===== src/rtl/queue_scheduler.sv =====
// Ticket-queue scheduler: counts waiting customers and calls them, one at a time,
// to tellers that signal ready, round-robin over the open tellers.
module queue_scheduler #(
  parameter int MAXQ      = 7,
  parameter int ALARM_LVL = 6,
  parameter int CALL_GAP  = 4
) (
  input  logic       clk,
  input  logic       reset,
  input  logic       arrive,
  input  logic [2:0] done,
  input  logic [1:0] tcount,
  output logic [3:0] count,
  output logic [3:0] ticket,
  output logic [3:0] serve_ticket,
  output logic [1:0] serve_teller,
  output logic       call,
  output logic       full_flag,
  output logic       empty_flag,
  output logic       alarm
);

  localparam int HW = (CALL_GAP > 1) ? $clog2(CALL_GAP) : 1;

  localparam logic [1:0] S_IDLE  = 2'd0;
  localparam logic [1:0] S_GRANT = 2'd1;
  localparam logic [1:0] S_HOLD  = 2'd2;

  logic [1:0]    r_state;
  logic [HW-1:0] r_hold;
  logic          r_live;
  logic          r_arrive_d;
  logic [2:0]    r_done_d;
  logic [2:0]    r_req;
  logic [1:0]    r_last_grant;
  logic [3:0]    r_count, r_ticket, r_head, r_serve_ticket;
  logic [1:0]    r_serve_teller;

  logic [2:0] w_en, w_done_edge, w_elig, w_gmask, w_req_nxt;
  logic [1:0] w_start, w_c1, w_c2, w_gsel;
  logic       w_arr_edge, w_grant, w_accept;

  // r_live masks the first edge after reset so inputs held high through reset
  // must fall and rise again before they count.
  assign w_arr_edge = r_live & arrive & ~r_arrive_d;

  generate
    for (genvar i = 0; i < 3; i++) begin : g_teller
      assign w_en[i]        = (tcount > 2'(i));
      assign w_done_edge[i] = r_live & done[i] & ~r_done_d[i];
      assign w_gmask[i]     = w_grant && (w_gsel == 2'(i));
      assign w_req_nxt[i]   = ((r_req[i] & ~w_gmask[i]) | w_done_edge[i]) & w_en[i];
    end
  endgenerate

  assign w_elig  = r_req & w_en;
  assign w_start = (r_last_grant == 2'd2) ? 2'd0 : r_last_grant + 2'd1;
  assign w_c1    = (w_start == 2'd2) ? 2'd0 : w_start + 2'd1;
  assign w_c2    = (w_c1 == 2'd2) ? 2'd0 : w_c1 + 2'd1;

  always_comb begin
    w_gsel = w_c2;
    if (w_elig[w_start])   w_gsel = w_start;
    else if (w_elig[w_c1]) w_gsel = w_c1;
  end

  // Grant uses registered count only; a same-edge arrival cannot enable it.
  assign w_grant  = (r_state == S_IDLE) && (r_count != 4'd0) && (|w_elig);
  assign w_accept = w_arr_edge && ((r_count < 4'(MAXQ)) || w_grant);

  always_ff @(posedge clk) begin
    if (!reset) begin
      r_state        <= S_IDLE;
      r_hold         <= '0;
      r_live         <= 1'b0;
      r_arrive_d     <= 1'b0;
      r_done_d       <= 3'b000;
      r_req          <= 3'b000;
      r_last_grant   <= 2'd2;
      r_count        <= 4'd0;
      r_ticket       <= 4'd0;
      r_head         <= 4'd0;
      r_serve_ticket <= 4'd0;
      r_serve_teller <= 2'd3;
    end else begin
      r_live     <= 1'b1;
      r_arrive_d <= arrive;
      r_done_d   <= done;
      r_req      <= w_req_nxt;
      if (w_accept) r_ticket <= r_ticket + 4'd1;
      if (w_accept && !w_grant)      r_count <= r_count + 4'd1;
      else if (w_grant && !w_accept) r_count <= r_count - 4'd1;
      if (w_grant) begin
        r_head         <= r_head + 4'd1;
        r_serve_ticket <= r_head;
        r_serve_teller <= w_gsel;
        r_last_grant   <= w_gsel;
      end
      case (r_state)
        S_IDLE:  if (w_grant) r_state <= S_GRANT;
        S_GRANT: begin
          r_state <= S_HOLD;
          r_hold  <= HW'(CALL_GAP - 1);
        end
        S_HOLD: begin
          if (r_hold == '0) r_state <= S_IDLE;
          else              r_hold  <= r_hold - 1'b1;
        end
        default: r_state <= S_IDLE;
      endcase
    end
  end

  assign count        = r_count;
  assign ticket       = r_ticket;
  assign serve_ticket = r_serve_ticket;
  assign serve_teller = r_serve_teller;
  assign call         = (r_state == S_GRANT);
  assign full_flag    = (r_count == 4'(MAXQ));
  assign empty_flag   = (r_count == 4'd0);
  assign alarm        = (r_count >= 4'(ALARM_LVL));

endmodule


===== config.mk =====
export PLATFORM = ihp-sg13g2
export DESIGN_NAME = queue_scheduler
export DESIGN_NICKNAME = d
export VERILOG_FILES = /design/src/rtl/queue_scheduler.sv
export SDC_FILE = /design/constraint.sdc
export NUM_CORES = 1
export LEC_CHECK = 0
export ABC_AREA = 1
export BUFFER_PORTS_ARGS = -buffer_cell sg13g2_buf_2
export CORE_MARGIN = 20
export CORE_UTILIZATION = 62
export CTS_BUF_LIST = sg13g2_buf_2
export CTS_CLUSTER_DIAMETER = 60
export DETAILED_ROUTE_END_ITERATION = 7
export PLACE_DENSITY_LB_ADDON = 0.15
export RECOVER_POWER = 100
export SKIP_CTS_REPAIR_TIMING = 1
export SLEW_MARGIN = 15
export SYNTH_ARGS = -nofsm -noshare
export SYNTH_HDL_FRONTEND = slang
export SYNTH_SLANG_ARGS = --single-unit

===== constraint.sdc =====
create_clock -name clk -period 2.55 [get_ports clk]
set_clock_uncertainty 0.2 [all_clocks]
set_input_delay 0.1275 -clock clk [delete_from_list [all_inputs] [get_ports clk]]
set_output_delay 0.1275 -clock clk [all_outputs]
set_load 0.05 [all_outputs]

==> results of run 1 <==
-- final cells by class --
cell class	count	area [um2]	area share
clock inverters	1	5.44	0.00158
inverters	32	189	0.0546
flip-flops and latches	31	1520	0.440
clock buffers	9	81.6	0.0236
multi-input cells	122	1090	0.317
tie cells	31	225	0.0651
repair buffers	37	341	0.0987
-- cell families (layout without fill, tap and decap cells) --
group,count (synthesis),after routing,synth area share
AO/OA/AOI/OAI,34,34,0.116
buffers and inverters,37,79,0.0888
other,1,31,0.00250
flip-flops,31,31,0.523
XOR/XNOR,1,1,0.00500
AND/OR/NAND/NOR,87,87,0.265
-- stage by stage --
step	total power, mW	instances	setup slack (ns)
finish	0.994	263	0.521
detailed placement	0.826	246	0.975
global placement	0.819	246	1.08
global route	1.03	263	0.380
floorplan	0.793	221	1.07
CTS	0.996	256	0.942
-- registers in the layout, indices dropped and copies added (netlist names) --
register and count:
serve_ticket 4, r_arrive_d 1, serve_teller 1, r_hold 2, r_state 2, r_last_grant 2
r_live 1, r_done_d 3, count 4, r_req 3, r_head 4, ticket 4
-- routing by layer --
layer / global-route usage / vias up / share of wire
Metal5: 0 / - / 0
Metal4: 0.00162 / 0 / 0.055
Metal3: 0.0867 / 58 / 0.39
Metal2: 0.164 / 637 / 0.56
Metal1: - / 745 / -
-- how the worst max path moves through the flow --
stage                     startpoint               endpoint  slack (ns)  depth (start not counted)
5_1_grt                    tcount[1]  count[1]$_SDFFE_PN0P_        0.38                         15
4_1_cts        count[2]$_SDFFE_PN0P_  count[2]$_SDFFE_PN0P_        0.94                         11
3_3_place_gp   count[2]$_SDFFE_PN0P_  count[2]$_SDFFE_PN0P_        1.08                         10
6_report                   tcount[1]  count[2]$_SDFFE_PN0P_        0.52                         16
2_1_floorplan  count[2]$_SDFFE_PN0P_  count[2]$_SDFFE_PN0P_        1.07                         11
3_5_place_dp   count[2]$_SDFFE_PN0P_  count[2]$_SDFFE_PN0P_        0.98                         11
-- critical path, stage by stage --
cell           delay [ns]
dlygate4sd3_1        0.36
buf_1                0.13
inv_4                0.04
nand2_2              0.06
nand2_2              0.06
inv_4                0.03
nor2_1               0.08
nor2b_1              0.09
buf_1                0.15
nor3_1               0.30
nor2_1               0.18
a21oi_2              0.11
inv_2                0.05
nand2b_1             0.04
nand2_1              0.06
a21oi_2              0.06
-- cells in the final DEF, fill, tap and decap left out, types with 4 or more instances in the layout --
cell type      count
dfrbpq_1          31
tiehi             31
inv_1             29
nand2_1           29
buf_1             25
nor2_1            16
a21oi_1           15
buf_2             14
o21ai_1           13
nor3_1            11
dlygate4sd3_1      7
nor2b_1            6
nand2_2            5
nand3_1            5
a21oi_2            4
-- power by group --
group          internal [mW]  switching, mW
combinational         0.0419         0.0874
sequential             0.675         0.0116
clock                 0.0705          0.107
==> flow_summary.json, run 1 <==
{
  "status": "complete, no violations",
  "h-tree-depth": 3,
  "cts-root-buf": "buf_2",
  "tightest_slew_ns": 0.333,
  "syn_area_per_cell_um2": 15.2,
  "drtAntennaViolNets": 0,
  "yosys_warnings": 1,
  "rsz0062_at_grt": "false",
  "vias": 1440,
  "cts.sinks": 31,
  "drive_above_1_share": 0.114,
  "crit_required_ns": 2.44,
  "maxCapViolCount": 0,
  "drv_fanout": 0,
  "die_x_um": 108,
  "wl_metal3_um": 1990,
  "hold_path_end": "serve_ticket[1]$_SDFFE_PN0P_",
  "irDropWorstVdd_mv": 2.89,
  "whs_ns": 0.0900,
  "io_pins": 26,
  "synth_largest_area_cell": "dfrbpq_1",
  "min_path_type": "flip-flop to flip-flop",
  "setup_violations": 0,
  "numPortBuffers": 25,
  "netlist_area_um2": 2900,
  "fin_crit_sh": 0.796,
  "crit_type": "input pin to flip-flop",
  "area_delta_synth_final_pct": 19.0,
  "synth_most_common_cell": "dfrbpq_1",
  "die_area_um2": 11800,
  "setup_tns_ns": 0,
  "ctsLongestPathBuffers": 2,
  "die_height_um": 108,
  "placed_area_um2": 3310,
  "grt_pass1_vias": 1370,
  "p_leak_nw": 72.8,
  "drc": 0,
  "fin_util": 0.789,
  "rows": 17,
  "crit_arrival_ns": 1.92,
  "final-max-slew-violation-count": 0,
  "regToRegEndpoint": "count[2]$_SDFFE_PN0P_",
  "fillers": 204,
  "synth_common_cells": "dfrbpq_1 (31), inv_1 (28), nand2_1 (28)",
  "drtIter0Drc": 138,
  "firstDrtPassIters": 4,
  "post_drt_wl_per_cell_um": 19.4,
  "fin_area_um2": 3450,
  "clk_pin_slew_ns": 0.05,
  "synth_cell_types": 27,
  "cp-start-kind": "input pin",
  "nWellTaps": 0,
  "gr-total-overflow": 0,
  "synth_area_leaders": "dfrbpq_1 (52%), nand2_1 (7.0%), inv_1 (5.3%)",
  "wl_metal2_um": 2840,
  "reg2reg_slack_ns": 0.74,
  "worstHoldStart": "serve_ticket[1]$_SDFFE_PN0P_",
  "whs_path_depth": 2,
  "cts_tree": "built",
  "netlist_instances": 191,
  "synth-seq-area-share": 0.523,
  "grt_antenna_before_repair": 0,
  "worst_r2r_startpoint": "count[2]$_SDFFE_PN0P_",
  "ys_seq_elements": 31,
  "insertion_delay_ns": 0.21,
  "start_util": 0.663,
  "endpoint_kind": "flip-flop",
  "synthFlopType": "dfrbpq_1",
  "layout.nets": 272,
  "grt_first_pass_wirelength_um": 8060,
  "clock.fmax_ghz": 0.493,
  "power_density_nw_per_um2": 288,
  "gp_congestion": 0.528,
  "synth.top_cell.area_share": 0.523,
  "r2r_cells": 11,
  "via_per_inst": 5.48,
  "route.metal4.wl_um": 280,
  "slew_headroom": 0.867,
  "grt_use_total": 0.0605,
  "period_minus_slack_ns": 2.03,
  "dpl.hpwl_um": 3890,
  "diodes": 0,
  "wirelength_um": 5110,
  "finalHoldViolCount": 0,
  "core_area_um2": 4380,
  "critPathMaxFanout": 7,
  "grt_start_max_net_pins": 9,
  "cts_buffers": 9
}
(Power assumes the default switching activity.)
==> run 2, diff against run 1 <==
Settings changed: CORE_ASPECT_RATIO set to 1.25, CORE_UTILIZATION 62 to 58.
Clock period 2.55 ns to 2.1 ns, I/O delays scaled along.
==> run 2 against run 1 <==
Against the previous run:
- first-iteration DRC count fell by 60%
- critical endpoint is now count[1]$_SDFFE_PN0P_
- cell count rose by 0.76%
- wire length fell by 10%
- die area rose by 4.6%
- critical path depth fell by 2
- setup slack got worse by 0.15 ns
==> flow_summary.json, run 2 (synthesized netlist as in run 1, its figures left out) <==
{
  "finalHoldViolCount": 0,
  "start_util": 0.611,
  "wirelength_um": 4600,
  "metal3_usage": 0.0784,
  "numPortBuffers": 25,
  "busiest_layer": "Metal2",
  "die_height_um": 119,
  "worst_r2r_startpoint": "count[0]$_SDFFE_PN0P_",
  "io_pins": 26,
  "hold_path_end": "serve_ticket[1]$_SDFFE_PN0P_",
  "h-tree-depth": 3,
  "cts-root-buf": "buf_2",
  "placed_area_um2": 3310,
  "swShare": 0.202,
  "regToRegEndpoint": "count[1]$_SDFFE_PN0P_",
  "reg2reg_slack_ns": 0.50,
  "whs_ns": 0.0906,
  "power.switching_mw": 0.242,
  "gp_congestion": 0.484,
  "irDropWorstVdd_mv": 3.66,
  "grt_antenna_before_repair": 0,
  "crit_arrival_ns": 1.63,
  "tightest_slew_ns": 0.308,
  "gr-usage-metal2": 0.151,
  "whs_path_depth": 2,
  "slew_headroom": 0.877,
  "layout.nets": 274,
  "p_clk_frac": 0.177,
  "ctsLongestPathBuffers": 2,
  "min_path_type": "flip-flop to flip-flop",
  "use_metal4": 0,
  "nWellTaps": 0,
  "maxCapViolCount": 0,
  "firstDrtPassIters": 4,
  "rsz0062_at_grt": "false",
  "drive_above_1_share": 0.113,
  "fin_util": 0.734,
  "power_density_nw_per_um2": 344,
  "gr-total-overflow": 0,
  "grt_first_pass_wirelength_um": 7250,
  "worstHoldStart": "serve_ticket[1]$_SDFFE_PN0P_",
  "rows": 20,
  "clk_pin_slew_ns": 0.05,
  "cts_buffers": 9,
  "cts.sinks": 31,
  "insertion_delay_ns": 0.23,
  "cts_tree": "built",
  "critPathMaxFanout": 5,
  "final-max-slew-violation-count": 0,
  "final_cell_mix": "dfrbpq_1 (31), tiehi (31), inv_1 (29), nand2_1 (29), buf_1 (25)",
  "crit_required_ns": 2.00,
  "r2r_cells": 10,
  "grt_start_max_net_pins": 9,
  "p_int_mw": 0.959,
  "period_minus_slack_ns": 1.72,
  "status": "complete, no violations",
  "core_area_um2": 4750,
  "place_ws_ns": 0.600,
  "crit_type": "input pin to flip-flop",
  "setup_tns_ns": 0,
  "setup_ws_ns": 0.376,
  "drtIter0Drc": 55,
  "die_area_um2": 12300,
  "grt_pass1_vias": 1276,
  "drtAntennaViolNets": 0,
  "cp-start-kind": "input pin",
  "pwr-share-seq": 0.694,
  "drc": 0,
  "die_x_um": 103,
  "fin_crit_sh": 0.821,
  "setup_violations": 0,
  "post_drt_wl_per_cell_um": 17.3,
  "via_per_inst": 4.94,
  "pwr-share-comb": 0.129,
  "fin_area_um2": 3490,
  "diodes": 0,
  "p_leak_nw": 93.0,
  "vias": 1308,
  "area_delta_synth_final_pct": 20.1,
  "clock.fmax_ghz": 0.580,
  "endpoint_kind": "flip-flop",
  "dpl.hpwl_um": 3570,
  "grt_use_total": 0.0548,
  "drv_fanout": 0
}
## run 2: changes by cell type in the layout (fill, tap and decap cells not counted)
| cell | before | now |
|---|---|---|
| dlygate4sd3_1 | 7 | 9 |
## run 2: critical path: stages
cell	delay (ns)
dlygate4sd3_1	0.36
buf_1	0.14
inv_4	0.04
nand2_2	0.06
nand2_2	0.06
inv_4	0.03
nor2_1	0.06
nor2b_1	0.06
nor3_1	0.26
nor2_1	0.16
nor2b_2	0.07
xnor2_1	0.09
nand2_1	0.07
a21oi_2	0.07
## run 2: area by class of cell
class,instances,area (um2)
Sequential cell,31,1520
Fill cell,244,1270
Multi-Input combinational cell,122,1090
Timing Repair Buffer,39,374
Tie cell,31,225
Inverter,32,189
Clock buffer,9,81.6
Clock inverter,1,5.44
## run 2: through the flow
stage               power [mW]  cells
finish                    1.20    265
CTS                       1.21    256
floorplan                0.963    221
global route              1.25    265
detailed placement       0.999    246
global placement         0.997    246
## run 2: power by group through the flow
stage / clock, mW / sequential, mW / combinational, mW
after floorplan: 0 / 0.865 / 0.0980
after global placement: 0 / 0.845 / 0.152
after detailed placement: 0 / 0.845 / 0.154
after CTS: 0.218 / 0.834 / 0.154
after global routing: 0.241 / 0.834 / 0.170
final: 0.213 / 0.834 / 0.155
## run 2: per-layer routing
metal   wire length [um]  vias to the layer above  part of all wire
Metal1                 -                      749                 -
Metal2              2710                      547              0.59
Metal3              1780                       12              0.39
Metal4               102                        0             0.022
Metal5                 0                        -                 0
## run 2: worst max-delay path by stage
stage / depth (start not counted) / to / slack [ns] / from
floorplan: 11 / count[2]$_SDFFE_PN0P_ / 0.62 / count[2]$_SDFFE_PN0P_
global placement: 9 / r_head[3]$_SDFFE_PN0P_ / 0.61 / count[2]$_SDFFE_PN0P_
detailed placement: 9 / r_head[3]$_SDFFE_PN0P_ / 0.60 / count[2]$_SDFFE_PN0P_
CTS: 9 / r_head[3]$_SDFFE_PN0P_ / 0.58 / count[2]$_SDFFE_PN0P_
global route: 14 / count[1]$_SDFFE_PN0P_ / 0.25 / tcount[1]
finish: 14 / count[1]$_SDFFE_PN0P_ / 0.38 / tcount[1]
==> run 3, diff against run 2 <==
Clock period 2.1 ns to 1.78 ns, I/O delays scaled along.
==> run 3 against run 2 <==
Against the previous run:
- design area up 0.62%
- worst hold slack better by 0.0043 ns
- total power up 18%
- via count up 1.6%
- highest routed layer unchanged
- global-route usage up 0.24 points
==> flow_summary.json, run 3 (synthesized netlist as in run 1, its figures left out) <==
{
  "critPathMaxFanout": 6,
  "power_density_nw_per_um2": 405,
  "cts-root-buf": "buf_2",
  "numPortBuffers": 25,
  "die_area_um2": 12300,
  "grt_first_pass_wirelength_um": 7530,
  "pwr-share-seq": 0.692,
  "whs_path_depth": 2,
  "final_cell_mix": "dfrbpq_1 (31), tiehi (31), inv_1 (29)",
  "swShare": 0.204,
  "cp-start-kind": "input pin",
  "die_x_um": 103,
  "regToRegEndpoint": "count[2]$_SDFFE_PN0P_",
  "finalHoldViolCount": 0,
  "via_per_inst": 5.02,
  "whs_ns": 0.0949,
  "vias": 1329,
  "crit_family": "simple AND/OR/NAND/NOR gates",
  "fillers": 249,
  "status": "complete, no violations",
  "crit_chain": "dlygate4sd3_1, buf_1, inv_4, nand2_2, nand2_2, inv_4, nor2_2, nor2b_1, nand2_1, nand2_2, inv_1, a21oi_1, nand2_1, a21oi_2",
  "ctsLongestPathBuffers": 2,
  "grt_antenna_before_repair": 0,
  "endpoint_kind": "flip-flop",
  "io_pins": 26,
  "cpMostUsedCell": "nand2_2",
  "post_drt_wl_per_cell_um": 18.2,
  "gr-total-overflow": 0,
  "power.switching_mw": 0.290,
  "crit_type": "input pin to flip-flop",
  "setup_violations": 0,
  "drtIter0Drc": 58,
  "firstDrtPassIters": 4,
  "r2r_cells": 9,
  "rows": 20,
  "fin_crit_sh": 0.913,
  "cp_slowest_cell": "dlygate4sd3_1",
  "drtAntennaViolNets": 0,
  "start_util": 0.611,
  "p_leak_nw": 88.6,
  "worst_r2r_startpoint": "count[2]$_SDFFE_PN0P_",
  "core_area_um2": 4750,
  "clock.fmax_ghz": 0.615,
  "die_height_um": 119,
  "drv_fanout": 0,
  "dpl.hpwl_um": 3660,
  "max_stage_delay_ns": 0.35,
  "drive_above_1_share": 0.132,
  "reg2reg_slack_ns": 0.26,
  "grt_pass1_vias": 1319,
  "gp_congestion": 0.493,
  "pwr-share-comb": 0.131,
  "irDropWorstVdd_mv": 4.05,
  "grt_use_total": 0.0572,
  "crit_end": "count[2]$_SDFFE_PN0P_",
  "worst-path-stages": 14,
  "grt_start_max_net_pins": 9,
  "setup_tns_ns": 0,
  "clk_pin_slew_ns": 0.06,
  "crit_arrival_ns": 1.54,
  "diodes": 0,
  "p_clk_frac": 0.178,
  "cts.sinks": 31,
  "insertion_delay_ns": 0.24,
  "min_path_type": "flip-flop to flip-flop",
  "h-tree-depth": 3,
  "path_buf_inv": 5,
  "area_delta_synth_final_pct": 20.9,
  "rsz0062_at_grt": "false",
  "cts_tree": "built",
  "drc": 0,
  "slew_headroom": 0.905,
  "crit_required_ns": 1.70,
  "p_int_mw": 1.13,
  "final-max-slew-violation-count": 0,
  "period_minus_slack_ns": 1.63,
  "nWellTaps": 0,
  "tightest_slew_ns": 0.238,
  "maxCapViolCount": 0,
  "wirelength_um": 4810,
  "crit_start": "tcount[1]",
  "cts_buffers": 9,
  "layout.nets": 274
}
==> run 3: metal layers <==
| metal | GRT usage | wire [um] | part of all wire | up-vias |
|---|---|---|---|---|
| Metal4 | 0 | 140 | 0.029 | 0 |
| Metal5 | 0 | 0 | 0 | - |
| Metal3 | 0.0790 | 1810 | 0.38 | 21 |
| Metal2 | 0.162 | 2860 | 0.59 | 559 |
| Metal1 | - | - | - | 749 |
==> run 3: cell type report <==
| class | count | area, um2 | share of cell area |
|---|---|---|---|
| Sequential cell | 31 | 1520 | 0.433 |
| Multi-Input combinational cell | 122 | 1120 | 0.318 |
| Clock inverter | 1 | 5.44 | 0.00155 |
| Inverter | 32 | 189 | 0.0538 |
| Timing Repair Buffer | 39 | 374 | 0.107 |
| Tie cell | 31 | 225 | 0.0641 |
| Clock buffer | 9 | 81.6 | 0.0233 |
==> run 3: power by group through the flow <==
| stage | combinational, mW | clock (mW) | sequential, mW |
|---|---|---|---|
| floorplan | 0.116 | 0 | 1.02 |
| global placement | 0.180 | 0 | 0.997 |
| detailed placement | 0.182 | 0 | 0.997 |
| CTS | 0.182 | 0.261 | 0.983 |
| global route | 0.205 | 0.290 | 0.984 |
| finish | 0.186 | 0.253 | 0.983 |
==> run 3: how the worst min path moves through the flow <==
| stage | startpoint | to |
|---|---|---|
| 2_1_floorplan | reset | r_live$_DFF_P_ |
| 3_5_place_dp | done[0] | r_done_d[0]$_SDFF_PN0_ |
| 6_report | serve_ticket[3]$_SDFFE_PN0P_ | serve_ticket[3]$_SDFFE_PN0P_ |
| 3_3_place_gp | done[0] | r_done_d[0]$_SDFF_PN0_ |
| 4_1_cts | done[0] | r_done_d[0]$_SDFF_PN0_ |
| 5_1_grt | r_head[2]$_SDFFE_PN0P_ | serve_ticket[2]$_SDFFE_PN0P_ |
==> run 3: metrics by stage <==
stage	power [mW]	std cells	setup slack, ns	instance area (um2)	util
after CTS	1.43	256	0.347	3400	0.716
after global routing	1.48	265	0.0681	3510	0.738
after global placement	1.18	246	0.384	3310	0.697
final	1.42	265	0.154	3510	0.738
after detailed placement	1.18	246	0.364	3310	0.697
after floorplan	1.14	221	0.301	3120	-
==> run 3: worst register-to-register path: stages (launching register included) <==
cell,delay [ns]
dfrbpq_1,0.26
nor2_2,0.08
a21oi_2,0.09
nor2b_1,0.26
nand2_1,0.18
nand2_2,0.09
inv_1,0.05
a21oi_1,0.07
nand2_1,0.07
a21oi_2,0.06
